===== config.mk =====
export PLATFORM = asap7
export DESIGN_NAME = coo_aggregation_controller
export DESIGN_NICKNAME = d
export VERILOG_FILES = /design/src/rtl/coo_aggregation_controller.sv
export SDC_FILE = /design/constraint.sdc
export NUM_CORES = 1
export LEC_CHECK = 0
export BUFFER_PORTS_ARGS = -buffer_cell BUFx2_ASAP7_75t_R
export CORE_AREA = 1 1 24 24.2
export CORNER = TC
export DETAILED_ROUTE_END_ITERATION = 10
export DIE_AREA = 0 0 25 25.2
export PLACE_DENSITY = 0.89
export REMOVE_ABC_BUFFERS = 1
export SYNTH_ARGS = -nofsm -noshare
export SYNTH_HDL_FRONTEND = slang
export SYNTH_SLANG_ARGS = --single-unit

===== constraint.sdc =====
# times in ps, capacitances in fF
create_clock -name clk -period 1130 [get_ports clk]
set_clock_uncertainty 20 [all_clocks]
set_input_delay 226 -clock clk [delete_from_list [all_inputs] [get_ports clk]]
set_output_delay 226 -clock clk [all_outputs]
set_load 0.5 [all_outputs]

===== src/rtl/coo_aggregation_controller.sv =====
// coo_aggregation_controller: GCN aggregation sequencer over a COO edge list into an internal output row buffer.
// Optional self-loop pass (buffer[i] += F·W[i]) is enabled by defining GCN_SELF_LOOP_EN.
module coo_aggregation_controller #(
  parameter int FEATURE_ROWS   = 6,
  parameter int WEIGHT_COLS    = 3,
  parameter int DOT_PROD_WIDTH = 16,
  parameter int NUM_EDGES      = 6,
  parameter int FEATURE_WIDTH  = (FEATURE_ROWS > 1) ? $clog2(FEATURE_ROWS) : 1,
  parameter int COO_ADDR_WIDTH = (NUM_EDGES > 1) ? $clog2(NUM_EDGES) : 1
) (
  input  logic                                           clk,
  input  logic                                           rst_n,
  input  logic                                           start,
  output logic                                           busy,
  output logic                                           done,
  output logic [COO_ADDR_WIDTH-1:0]                      coo_addr,
  input  logic [FEATURE_WIDTH-1:0]                       coo_src_in,
  input  logic [FEATURE_WIDTH-1:0]                       coo_dst_in,
  output logic [FEATURE_WIDTH-1:0]                       fm_wm_addr,
  input  logic [0:WEIGHT_COLS-1][DOT_PROD_WIDTH-1:0]     fm_wm_row_in,
  output logic [0:WEIGHT_COLS-1][DOT_PROD_WIDTH-1:0]     add_in1,
  output logic [0:WEIGHT_COLS-1][DOT_PROD_WIDTH-1:0]     add_in2,
  input  logic [0:WEIGHT_COLS-1][DOT_PROD_WIDTH-1:0]     add_sum,
  input  logic [FEATURE_WIDTH-1:0]                       out_rd_addr,
  output logic [0:WEIGHT_COLS-1][DOT_PROD_WIDTH-1:0]     out_row
);
  typedef logic [0:WEIGHT_COLS-1][DOT_PROD_WIDTH-1:0] row_t;
  typedef enum logic [3:0] {
    IDLE, CLEAR, FETCH_EDGE, FETCH_ROW, ACC_DST, ACC_SRC,
`ifdef GCN_SELF_LOOP_EN
    SELF_FETCH, SELF_ACC,
`endif
    DONE
  } state_t;
  state_t state, nxt;
  logic [COO_ADDR_WIDTH-1:0] e;
  logic [FEATURE_WIDTH-1:0] src, dst, wr_idx;
  logic wr_en, last;
  row_t rows [FEATURE_ROWS];
`ifdef GCN_SELF_LOOP_EN
  logic [FEATURE_WIDTH-1:0] node;
`endif
  // out-of-range node indices read as zero and never write
  function automatic logic in_range(input logic [FEATURE_WIDTH-1:0] i);
    return 32'(i) < FEATURE_ROWS;
  endfunction
  function automatic row_t rd(input logic [FEATURE_WIDTH-1:0] i);
    return in_range(i) ? rows[i] : '0;
  endfunction
  assign last     = e == COO_ADDR_WIDTH'(NUM_EDGES - 1);
  assign coo_addr = e;
  assign busy     = state != IDLE && state != DONE;
  assign done     = state == DONE;
  assign out_row  = rd(out_rd_addr);
  always_comb begin
    nxt = state;
    fm_wm_addr = '0;
    add_in1 = '0;
    add_in2 = '0;
    wr_en = 1'b0;
    wr_idx = '0;
    case (state)
      IDLE:       nxt = start ? CLEAR : IDLE;
      CLEAR:      nxt = FETCH_EDGE;
      FETCH_EDGE: nxt = FETCH_ROW;
      FETCH_ROW: begin
        nxt = ACC_DST;
        fm_wm_addr = coo_src_in;
      end
      ACC_DST: begin
        nxt = ACC_SRC;
        fm_wm_addr = dst;
        add_in1 = rd(dst);
        add_in2 = fm_wm_row_in;
        wr_idx = dst;
        wr_en = in_range(dst);
      end
      ACC_SRC: begin
        add_in1 = rd(src);
        add_in2 = fm_wm_row_in;
        wr_idx = src;
        wr_en = in_range(src) && src != dst;
`ifdef GCN_SELF_LOOP_EN
        nxt = last ? SELF_FETCH : FETCH_EDGE;
`else
        nxt = last ? DONE : FETCH_EDGE;
`endif
      end
`ifdef GCN_SELF_LOOP_EN
      SELF_FETCH: begin
        nxt = SELF_ACC;
        fm_wm_addr = node;
      end
      SELF_ACC: begin
        nxt = (node == FEATURE_WIDTH'(FEATURE_ROWS - 1)) ? DONE : SELF_FETCH;
        add_in1 = rd(node);
        add_in2 = fm_wm_row_in;
        wr_idx = node;
        wr_en = 1'b1;
      end
`endif
      DONE:       nxt = start ? CLEAR : DONE;
      default:    nxt = IDLE;
    endcase
  end
  always_ff @(posedge clk or negedge rst_n) begin
    if (!rst_n) begin
      state <= IDLE;
      e <= '0;
      src <= '0;
      dst <= '0;
`ifdef GCN_SELF_LOOP_EN
      node <= '0;
`endif
      for (int r = 0; r < FEATURE_ROWS; r++) rows[r] <= '0;
    end else begin
      state <= nxt;
      if (state == CLEAR) begin
        e <= '0;
`ifdef GCN_SELF_LOOP_EN
        node <= '0;
`endif
        for (int r = 0; r < FEATURE_ROWS; r++) rows[r] <= '0;
      end
      if (state == FETCH_ROW) begin
        src <= coo_src_in;
        dst <= coo_dst_in;
      end
      if (state == ACC_SRC && !last) e <= e + 1'b1;
`ifdef GCN_SELF_LOOP_EN
      if (state == SELF_ACC) node <= node + 1'b1;
`endif
      if (wr_en) rows[wr_idx] <= add_sum;
    end
  end
endmodule


==> results of run 1 <==
-- layout by cell type (no fill, tap or decap), drive strengths merged, types with 52 or more instances in the layout --
cell type / synthesis / layout
OR3: 101 / 101
NAND2: 340 / 340
BUF: 345 / 321
DFFASRHQN: 300 / 300
INV: 303 / 310
OA211: 386 / 386
AO32: 288 / 288
NOR2: 98 / 98
TIEHI: 1 / 300
AND3: 52 / 52
OA21: 338 / 338
AO21: 255 / 255
-- cell families (layout without fill, tap and decap cells) --
group | after synthesis | count (layout)
compound gates | 1274 | 1274
xor+xnor | 4 | 4
buf+inv | 648 | 631
flops | 300 | 300
other cells | 1 | 300
simple gates | 614 | 614
-- registers in the layout (all words and copies together) (netlist names) --
| signal | flops |
|---|---|
| coo_addr | 3 |
| dst | 3 |
| rows | 288 |
| src | 3 |
| state | 3 |
-- power by group --
group	leakage, uW	total [uW]	internal [uW]	switching (uW)
registers	0.0438	381	312	69.0
logic	0.240	1070	484	583
clock network	0.0106	238	121	117
-- metrics by stage --
step / total power (uW) / setup slack [ps]
after floorplan: 1340 / -1133
after global placement: 1390 / 250
after detailed placement: 1410 / 238
after CTS: 1640 / 239
after global routing: 1720 / 219
final: 1690 / 228
-- critical path, delay by kind of cell --
family | cells | cell delay [ps]
compound gates | 2 | 67
buf+inv | 4 | 304
simple gates | 1 | 31
-- per-layer routing --
metal / up-vias / wire [um] / GRT usage [%] / part of all wire, %
M5: 10 / 415 / 4.32 / 4.1
M4: 446 / 2350 / 6.11 / 23
M1: 10500 / - / - / -
M7: - / 0 / 0 / 0
M6: 0 / 7 / 0 / 0.070
M2: 15600 / 2310 / 41.0 / 23
M3: 4110 / 4980 / 39.0 / 49
-- how the worst max path moves through the flow --
| stage | to | from |
|---|---|---|
| after floorplan | rows[0] | dst[0] |
| after global routing | out_row[12] | out_rd_addr[0] |
| after detailed placement | out_row[12] | out_rd_addr[0] |
| final | out_row[12] | out_rd_addr[0] |
| after global placement | out_row[44] | out_rd_addr[0] |
| after CTS | out_row[12] | out_rd_addr[0] |
-- synth_stat cells (3+ instances only) --
library cell / n / area [um^2]
OA211x2: 386 / 45.0
NAND2x1: 339 / 29.7
OA21x2: 338 / 34.5
BUFx2: 311 / 22.7
DFFASRHQNx1: 300 / 114
INVx1: 300 / 13.1
AO32x1: 288 / 33.6
AO21x1: 255 / 22.3
OR3x1: 101 / 8.84
NOR2x1: 98 / 8.57
AND3x1: 52 / 4.55
BUFx3: 14 / 1.22
BUFx6f: 11 / 1.60
AND2x2: 9 / 0.787
BUFx4f: 7 / 0.816
OR2x2: 4 / 0.350
XOR2x2: 4 / 0.642
INVx2: 3 / 0.175
NAND3x1: 3 / 0.481
NAND3x2: 3 / 0.875
OAI21x1: 3 / 0.350
-- final cells by class --
cell class	instances	share of cell area (%)
well taps	170	1.34
repair buffers	297	6.72
inverters	303	3.63
multi-input cells	1892	52.0
tie cells	300	3.56
clock buffers	24	1.73
flip-flops and latches	300	30.9
clock inverters	7	0.162
==> results.md, run 1 <==
* Post-synthesis simple-gate area fraction at 15.8%
* GPL Wtd Cong at 0.587
* Post-CTS resize count at 0
* Post-layout util at 70.0%
* Register area share after synthesis at 32.9%
* H-Tree Depth at 1
* CP max stage cell: INVx1
* Die H at 25.2 um
* CP Class: input port to primary output
* Inserted Clock Buffers at 18
* Synthesized-area fraction occupied by adder cells at 0%
* Post-Syn Area at 346 um^2
* Design area at 369 um^2
* Syn Area/Cell at 0.122 um^2
* Clock Tree Root: BUFx8
* Filler cells at 2673
* Min Tclk post-route at 902 ps
* Ys Warns at 1
* Synthesized flop and latch total at 300
* WL per Instance at 3.06 um
* Slew of the pin with the lowest slew margin at 363 ps
* Class of the worst hold path: register to register
* Setup tns final at 0 ps
* WL final at 10.1 mm
* Worst R2R Start: state[2]
* CP Launch Type: input port
* CTS clk-pin slew, worst paths at 17 ps
* Peak VDD IR at 2.45 mV
* Largest family of logic cells by synthesized area: compound AO/OA/AOI/OAI gates
* Via-to-Cell Ratio at 9.33
* Crit path cell chain: BUFx4, INVx1, BUFx3, OA211x2, OR3x1, OA21x2, BUFx2
* Clock tree buffer depth at 3
* Slew Limit Fails at 57
* Post-synthesis compound-gate area fraction at 39.4%
* Worst R2R Path Depth at 7
* DRC viols at 0
* Grt ovf at 0
* CTS sink cnt at 300
* Setup Fix Bufs, Post-CTS at 0
* Cell Rows at 85
* PortBufs at 259
* CP max stage delay at 147 ps
* Pwr dens at 4580 nW/um^2
* Worst hold slack at 43.6 ps
* Main flop type after synthesis: DFFASRHQNx1
* Final Hold Vio Count at 0
* Req. time, crit path at 884 ps
* Die width at 25 um
* Final period utilization at 79.8%
* 1st-pass router iterations at 5
* Core area at 527 um^2
* Mapped Cells at 2841
* Hold Crit Start: coo_addr[0]
* Largest net degree at the start of global routing at 288
* Cell Area, Placed at 360 um^2
* Max transition margin at -13.4%
* Highest Clock Rate at 1.11 GHz
* Finish-stage setup viols at 0
* Clock latency on the worst-skew pair at 90 ps
* Layout cell share with drive strength beyond 1 at 34.7%
* RSZ-0062 raised after global routing: false
* I/O pin count at 260
* Dpl cells at 3258
* First-pass GRT wire length at 14.9 mm
* Hold depth at 1
* CP endpoint kind: primary output
* Hold Path Sink: coo_addr[0]
* Count of cell types in the netlist at 29
* HPWL after DPL at 5.47 mm
* Fin cells at 3293
* Area Growth Syn to Fin at 6.67%
* Register Area at 114 um^2
* Post-layout nets at 3220
* Antenna Cells at 0
* Failing checks: max-slew violations
* Max cap viols at 0
* XOR/XNOR Fraction of Synth Area at 0.186%
* R2R Path End: rows[138]
* Worst-path fanout max at 63
* TritonCTS clock tree: built
* Gr usage total at 18.5%
* Vias at 30700
* Ys async rst share at 100%
* Post-DRT Antenna Nets at 0
* Pleak at 0.294 uW
* Vias in the first global route at 26900
* Status: complete, but fails checks
* Multi-input combinational cell area at 192 um^2
* Iter 0 DRT Violations at 1109
* Worst EP arrival at 656 ps
* Initial Utilization at 65.6%
* Die ar. at 630 um^2
* R2r setup slk at 426 ps
* Hold-fix buffers at CTS at 0
Note: power is estimated with default switching activity, not from simulation.
==> run 2, diff against run 1 <==
ABC_AREA = 1   (was unset)
CORE_AREA = 1 1 28.1 28.3   (was 1 1 24 24.2)
DIE_AREA = 0 0 29.1 29.3   (was 0 0 25 25.2)
PLACE_DENSITY = 0.79   (was 0.89)
clock period = 720 ps   (was 1130 ps; I/O delays follow)
==> results.md, run 2 <==
* Status: complete, but fails checks
* Failing checks: max-slew violations, negative setup slack
* Worst hold slack at 35.8 ps (-7.82 ps)
* Register area share after synthesis at 28.1% (-4.9 points)
* Commonest cells after routing, fill and taps aside: 830 x AO21x1, 530 x NOR2x1, 300 x DFFASRHQNx1, 300 x TIEHIx1, 292 x NAND2x1
* Cell Rows at 100 (+18%)
* Layout cell share with drive strength beyond 1 at 10.6% (-24 points)
* Peak VDD IR at 5.81 mV (+140%)
* Crit path buf inv count at 1 (-3)
* Count of cell types in the netlist at 30 (+3.4%)
* Setup WS post-layout at -56.0 ps (-284 ps)
* Clock latency on the worst-skew pair at 90 ps (about the same)
* Final period utilization at 108%
* First-pass GRT wire length at 16.5 mm (+11%)
* Top delay family on crit path: simple AND/OR/NAND/NOR gates
* Die H at 29.3 um (+16%)
* Biggest register: rows
* Syn Area/Cell at 0.124 um^2 (+1.8%)
* Clock power frac at 13.8% (-0.3 points)
* Top-count cell post-synth: AO21x1
* WL per Instance at 2.94 um (-3.8%)
* Vias at 32600 (+6.2%)
* Post-synth top area share at 28.1% (-4.9 points)
* CP Class: register to register
* Die ar. at 853 um^2 (+35%)
* Post-CTS resize count at 0 (unchanged)
* Post-layout nets at 3637 (+13%)
* Pwr dens at 6820 nW/um^2 (+49%)
* Area Growth Syn to Fin at 6.34%
* Inserted Clock Buffers at 19 (+1)
* CP endpoint kind: register
* Class of the worst hold path: input port to asynchronous set/reset pin
* Largest net degree at the start of global routing at 169 (-41%)
* Area leader, netlist: DFFASRHQNx1
* Ys Warns at 1 (unchanged)
* GPL Wtd Cong at 0.581 (-1.0%)
* Commonest non-fill, non-tap cell in the layout: AO21x1
* Pwr Total at 2940 uW (+74%)
* Synthesized flop and latch total at 300 (unchanged)
* TritonCTS clock tree: built
* Max cap viols at 0 (unchanged)
* Req. time, crit path at 765 ps (-119 ps)
* Hold-fix buffers at CTS at 0 (unchanged)
* HPWL after DPL at 6.07 mm (+11%)
* PortBufs at 259 (unchanged)
* Commonest cells post-synth: 830 x AO21x1, 530 x NOR2x1, 300 x DFFASRHQNx1, 298 x BUFx2, 292 x NAND2x1
* Post-Syn Area at 405 um^2 (+17%)
* CP max stage cell: DFFASRHQNx1
* Min Tclk post-route at 776 ps
* Cell Area, Placed at 423 um^2 (+18%)
* Design area at 431 um^2 (+17%)
* Pleak at 0.312 uW (+6.2%)
* Max transition margin at -109% (-96 points)
* Gate power share at 67.1% (+3.8 points)
* Worst EP arrival at 821 ps (+165 ps)
* WL final at 11.2 mm (+11%)
* Post-DRT Antenna Nets at 0 (unchanged)
* Power Internal at 1310 uW (+43%)
* Worst-path fanout max at 168 (+170%)
* H-Tree Depth at 1 (unchanged)
* Gr usage total at 15.1% (-3.4 points)
* CTS sink cnt at 300 (unchanged)
* Main flop type after synthesis: DFFASRHQNx1
* P_sw at 1630 uW (+110%)
* Crit path cell chain: NAND2x2, NOR2x2, OA21x2, AOI21x1, BUFx24, NOR3x1, NOR2x1
* Setup Fix Bufs, Post-CTS at 0 (unchanged)
* Grt ovf at 0 (unchanged)
* Slew of the pin with the lowest slew margin at 669 ps (+306 ps)
* Largest register FFs at 288 (unchanged)
* Die width at 29.1 um (+16%)
* Final Hold Vio Count at 0 (unchanged)
* Mapped Cells at 3273 (+15%)
* Slew Limit Fails at 221 (+290%)
* I/O pin count at 260 (unchanged)
* Core area at 730 um^2 (+39%)
* Clock Tree Root: BUFx8
* DRC viols at 0 (unchanged)
* Vias in the first global route at 28300 (+5.0%)
* RSZ-0062 raised after global routing: false
* Highest Clock Rate at 1.29 GHz
* Finish-stage setup viols at 25 (+25)
* Via-to-Cell Ratio at 8.60 (-7.8%)
* Iter 0 DRT Violations at 662 (-40%)
* Switching share of total power at 55.4% (+9.8 points)
* Initial Utilization at 55.5% (-10 points)
* Antenna Cells at 0 (unchanged)
* Top cells by area, synth: DFFASRHQNx1 28%, AO21x1 18%, NOR2x1 11%
* Clock tree buffer depth at 3 (unchanged)
* CP Launch Type: register
* CP max stage delay at 105 ps (-42 ps)
* Ys async rst share at 100% (unchanged)
* CTS clk-pin slew, worst paths at 17 ps (about the same)
* Reg power frac at 19.1% (-3.5 points)
* 1st-pass router iterations at 4 (-1)
[run 2: cell types whose count changed in the layout (fill, tap and decap cells not counted), sizes merged, moves of 48 or more]
cell	before	now
NOR2	98	533
OR3	101	0
NOR3	1	108
AO32	288	2
AOI21	2	98
NAND3	6	200
AND3	52	111
AO21	255	830
OAI21	3	288
OA21	338	1
OAI22	0	48
OA211	386	1
INV	310	69
[run 2: logic make-up after synthesis]
group                  share of synthesized area [%]
AO/OA/AOI/OAI                                   30.9
AND/OR/NAND/NOR                                 32.6
buffers and inverters                           8.26
flip-flops                                      28.1
XOR/XNOR                                       0.158
other                                         0.0108
[run 2: stage by stage]
stage | setup TNS (ps) | utilization [%] | setup slack, ps | cells
after floorplan | -1399340 | - | -4767 | 3187
after global placement | 0 | 57.9 | 128 | 3759
after detailed placement | 0 | 57.9 | 126 | 3759
after CTS | 0 | 59.0 | 60.7 | 3792
after global routing | 0 | 59.0 | 48.8 | 3792
final | -805 | 59.0 | -56.0 | 3792
[run 2: power by group through the flow]
stage               Combinational [uW]  Clock (uW)  Sequential (uW)
global route                      2030         417              567
CTS                               1950         403              559
detailed placement                1940           0              567
floorplan                         1460           0              711
finish                            1970         405              561
global placement                  1930           0              567
[run 2: cell type report]
class,count,area (um^2)
multi-input cells,2522,258
well taps,251,7.32
tie cells,300,13.1
repair buffers,321,27.4
clock buffers,27,7.20
flip-flops and latches,300,114
inverters,65,3.46
fillers,4079,299
clock inverters,6,0.729
[run 2: final timing paths]
| kind | slack (ps) | end | cells past startpoint | start |
|---|---|---|---|---|
| max in group asynchronous | 453 | rows[2] | 2 | rst_n |
| min reg2reg | 55 | coo_addr[2] | 2 | coo_addr[2] |
| min in group clk | 55 | coo_addr[2] | 2 | coo_addr[2] |
| max reg2reg | -56 | rows[38] | 7 | state[0] |
| min | 36 | rows[32] | 1 | rst_n |
| max | -56 | rows[38] | 7 | state[0] |
[run 2: per-layer routing]
layer	vias up	track usage [%]	routed length [um]
M5	2	2.05	267
M7	-	0	0
M1	11300	-	-
M2	17900	35.3	3310
M6	0	0	0
M4	293	2.68	1770
M3	3079	33.3	5810
==> run 3, diff against run 2 <==
CORE_AREA = 1 1 35.9 22.2   (was 1 1 28.1 28.3)
DIE_AREA = 0 0 36.9 23.2   (was 0 0 29.1 29.3)
PLACE_DENSITY = 0.8   (was 0.79)
==> results.md, run 3 (synthesis gave the netlist of run 2 again) <==
* Req. time, crit path at 556 ps (-209 ps)
* Post-layout nets at 3640 (+0.082%)
* R2r setup slk at 122 ps (+177 ps)
* CP endpoint kind: primary output
* DRC viols at 0 (unchanged)
* Worst-path fanout max at 85 (-49%)
* Highest Clock Rate at 1.56 GHz (+21%)
* H-Tree Depth at 1 (unchanged)
* Antenna Cells at 0 (unchanged)
* Final Hold Vio Count at 0 (unchanged)
* Iter 0 DRT Violations at 774 (+17%)
* Gr usage total at 15.6% (+0.46 points)
* Peak VDD IR at 6.47 mV (+11%)
* CP max stage delay at 98 ps (-8 ps)
* Layout cell share with drive strength beyond 1 at 10.7% (+0.050 points)
* WL final at 11.4 mm (+2.3%)
* Cell Area, Placed at 421 um^2 (-0.49%)
* Worst hold slack at 45.8 ps (+10.0 ps)
* Clock latency on the worst-skew pair at 91 ps (about the same)
* Max transition margin at -12.3% (+97 points)
* M2 usage at 39.1% (+3.8 points)
* Finish-stage setup viols at 0 (-100%)
* Die ar. at 856 um^2 (+0.40%)
* Die width at 36.9 um (+27%)
* Hold-fix buffers at CTS at 0 (unchanged)
* Clock tree buffer depth at 3 (unchanged)
* Pwr dens at 6850 nW/um^2 (+0.55%)
* CP max stage cell: INVx3
* Largest register FFs at 288 (unchanged)
* Largest net degree at the start of global routing at 137 (-19%)
* Most Crowded Layer GR: M2
* CTS sink cnt at 300 (unchanged)
* CTS clk-pin slew, worst paths at 18 ps (about the same)
* CP Launch Type: register
* Max cap viols at 0 (unchanged)
* Most frequent cell on the critical path: AO21x1
* Inserted Clock Buffers at 18 (-1)
* Crit path cell chain: INVx3, BUFx3, AO21x1, AO21x1, AND3x1, OAI22x1, BUFx2
* Top delay family on crit path: buffers and inverters
* Clock Tree Root: BUFx8
* Filler cells at 3948 (-3.2%)
* Initial Utilization at 55.3% (-0.23 points)
* WL per Instance at 3.05 um (+3.7%)
* I/O pin count at 260 (unchanged)
* Vias at 33300 (+2.1%)
* Grt ovf at 0 (unchanged)
* HPWL after DPL at 6.43 mm (+6.0%)
* Biggest register: rows
* M3 Usage GRT at 30.8% (-2.5 points)
* Cell Rows at 78 (-22%)
* DR WL M4 at 2.17 mm (+23%)
* Pleak at 0.310 uW (-0.85%)
* Area Growth Syn to Fin at 5.63%
* Final period utilization at 89.0% (-19 points)
* Design area at 428 um^2 (-0.67%)
* Worst EP arrival at 477 ps (-344 ps)
* M3 wire len at 5.36 mm (-7.8%)
* DRT M2 WL at 3.57 mm (+7.7%)
* Via-to-Cell Ratio at 8.91 (+3.6%)
* Crit path buf inv count at 3 (+2)
* Class of the worst hold path: input port to asynchronous set/reset pin
* Multi-input combinational cell area at 258 um^2 (unchanged)
* M4 usage at 4.29% (+1.6 points)
* Min Tclk post-route at 641 ps (-135 ps)
* Setup Fix Bufs, Post-CTS at 0 (unchanged)
* PortBufs at 259 (unchanged)
* Vias in the first global route at 28600 (+1.2%)
* Register Area at 114 um^2 (unchanged)
* GPL Wtd Cong at 0.581 (about the same)
* Slew Limit Fails at 39 (-82%)
* Status: complete, but fails checks
* 1st-pass router iterations at 6 (+2)
* Slew of the pin with the lowest slew margin at 359 ps (-310 ps)
* First-pass GRT wire length at 16.9 mm (+2.3%)
* Commonest cells after routing, fill and taps aside: 830 x AO21x1, 530 x NOR2x1, 300 x DFFASRHQNx1, 300 x TIEHIx1, 292 x NAND2x1
* Commonest non-fill, non-tap cell in the layout: AO21x1
* TritonCTS clock tree: built
* Post-DRT Antenna Nets at 0 (unchanged)
* CP Class: register to primary output
* RSZ-0062 raised after global routing: false
* Core area at 734 um^2 (+0.42%)
* Failing checks: max-slew violations
* Die H at 23.2 um (-21%)
* Post-CTS resize count at 0 (unchanged)
[run 3: worst paths after layout]
kind                                     to   startpoint  cells after the start
max in group asynchronous         rows[132]        rst_n                      2
min in group clk                coo_addr[2]  coo_addr[2]                      2
worst min-delay path              rows[220]        rst_n                      1
worst min register to register  coo_addr[2]  coo_addr[2]                      2
worst max-delay path             add_in1[8]       dst[1]                      7
worst max register to register     rows[26]     state[0]                      8
[run 3: metal layers]
metal  vias up  part of all wire (%)
M7           -                     0
M6           0                 0.053
M5          13                   2.7
M4         345                    19
M3        3713                    47
M2       17900                    31
M1       11300                     -
[run 3: cell type report]
class | count | area share (%)
Clock buffer | 26 | 1.54
Clock inverter | 5 | 0.123
Inverter | 65 | 0.807
Multi-Input combinational cell | 2522 | 60.3
Sequential cell | 300 | 26.6
Tap cell | 196 | 1.33
Tie cell | 300 | 3.06
Timing Repair Buffer | 325 | 6.29
[run 3: worst reg2reg max path, stage by stage (launching register included)]
cell         delay (ps)
DFFASRHQNx1         108
NAND2x2              48
NOR2x2               28
OA21x2               33
AOI21x1              33
BUFx3                43
BUFx10               68
NOR3x1              174
NOR2x1               19
[run 3: power breakdown]
part | switching, uW | leakage, uW | internal, uW
registers | 122 | 0.0431 | 447
logic | 1340 | 0.256 | 644
clock network | 191 | 0.0108 | 195
[run 3: per-stage QoR]
| stage | power (uW) | instances | utilization (%) | setup WS, ps | setup TNS (ps) |
|---|---|---|---|---|---|
| 3_3_place_gp | 2500 | 3708 | 57.4 | 117 | 0 |
| 3_5_place_dp | 2520 | 3708 | 57.4 | 118 | 0 |
| 4_1_cts | 2890 | 3739 | 58.4 | 95.5 | 0 |
| 2_1_floorplan | 2170 | 3187 | - | -4767 | -1399340 |
| 5_1_grt | 3010 | 3739 | 58.4 | 75.0 | 0 |
| 6_report | 2930 | 3739 | 58.4 | 79.4 | 0 |
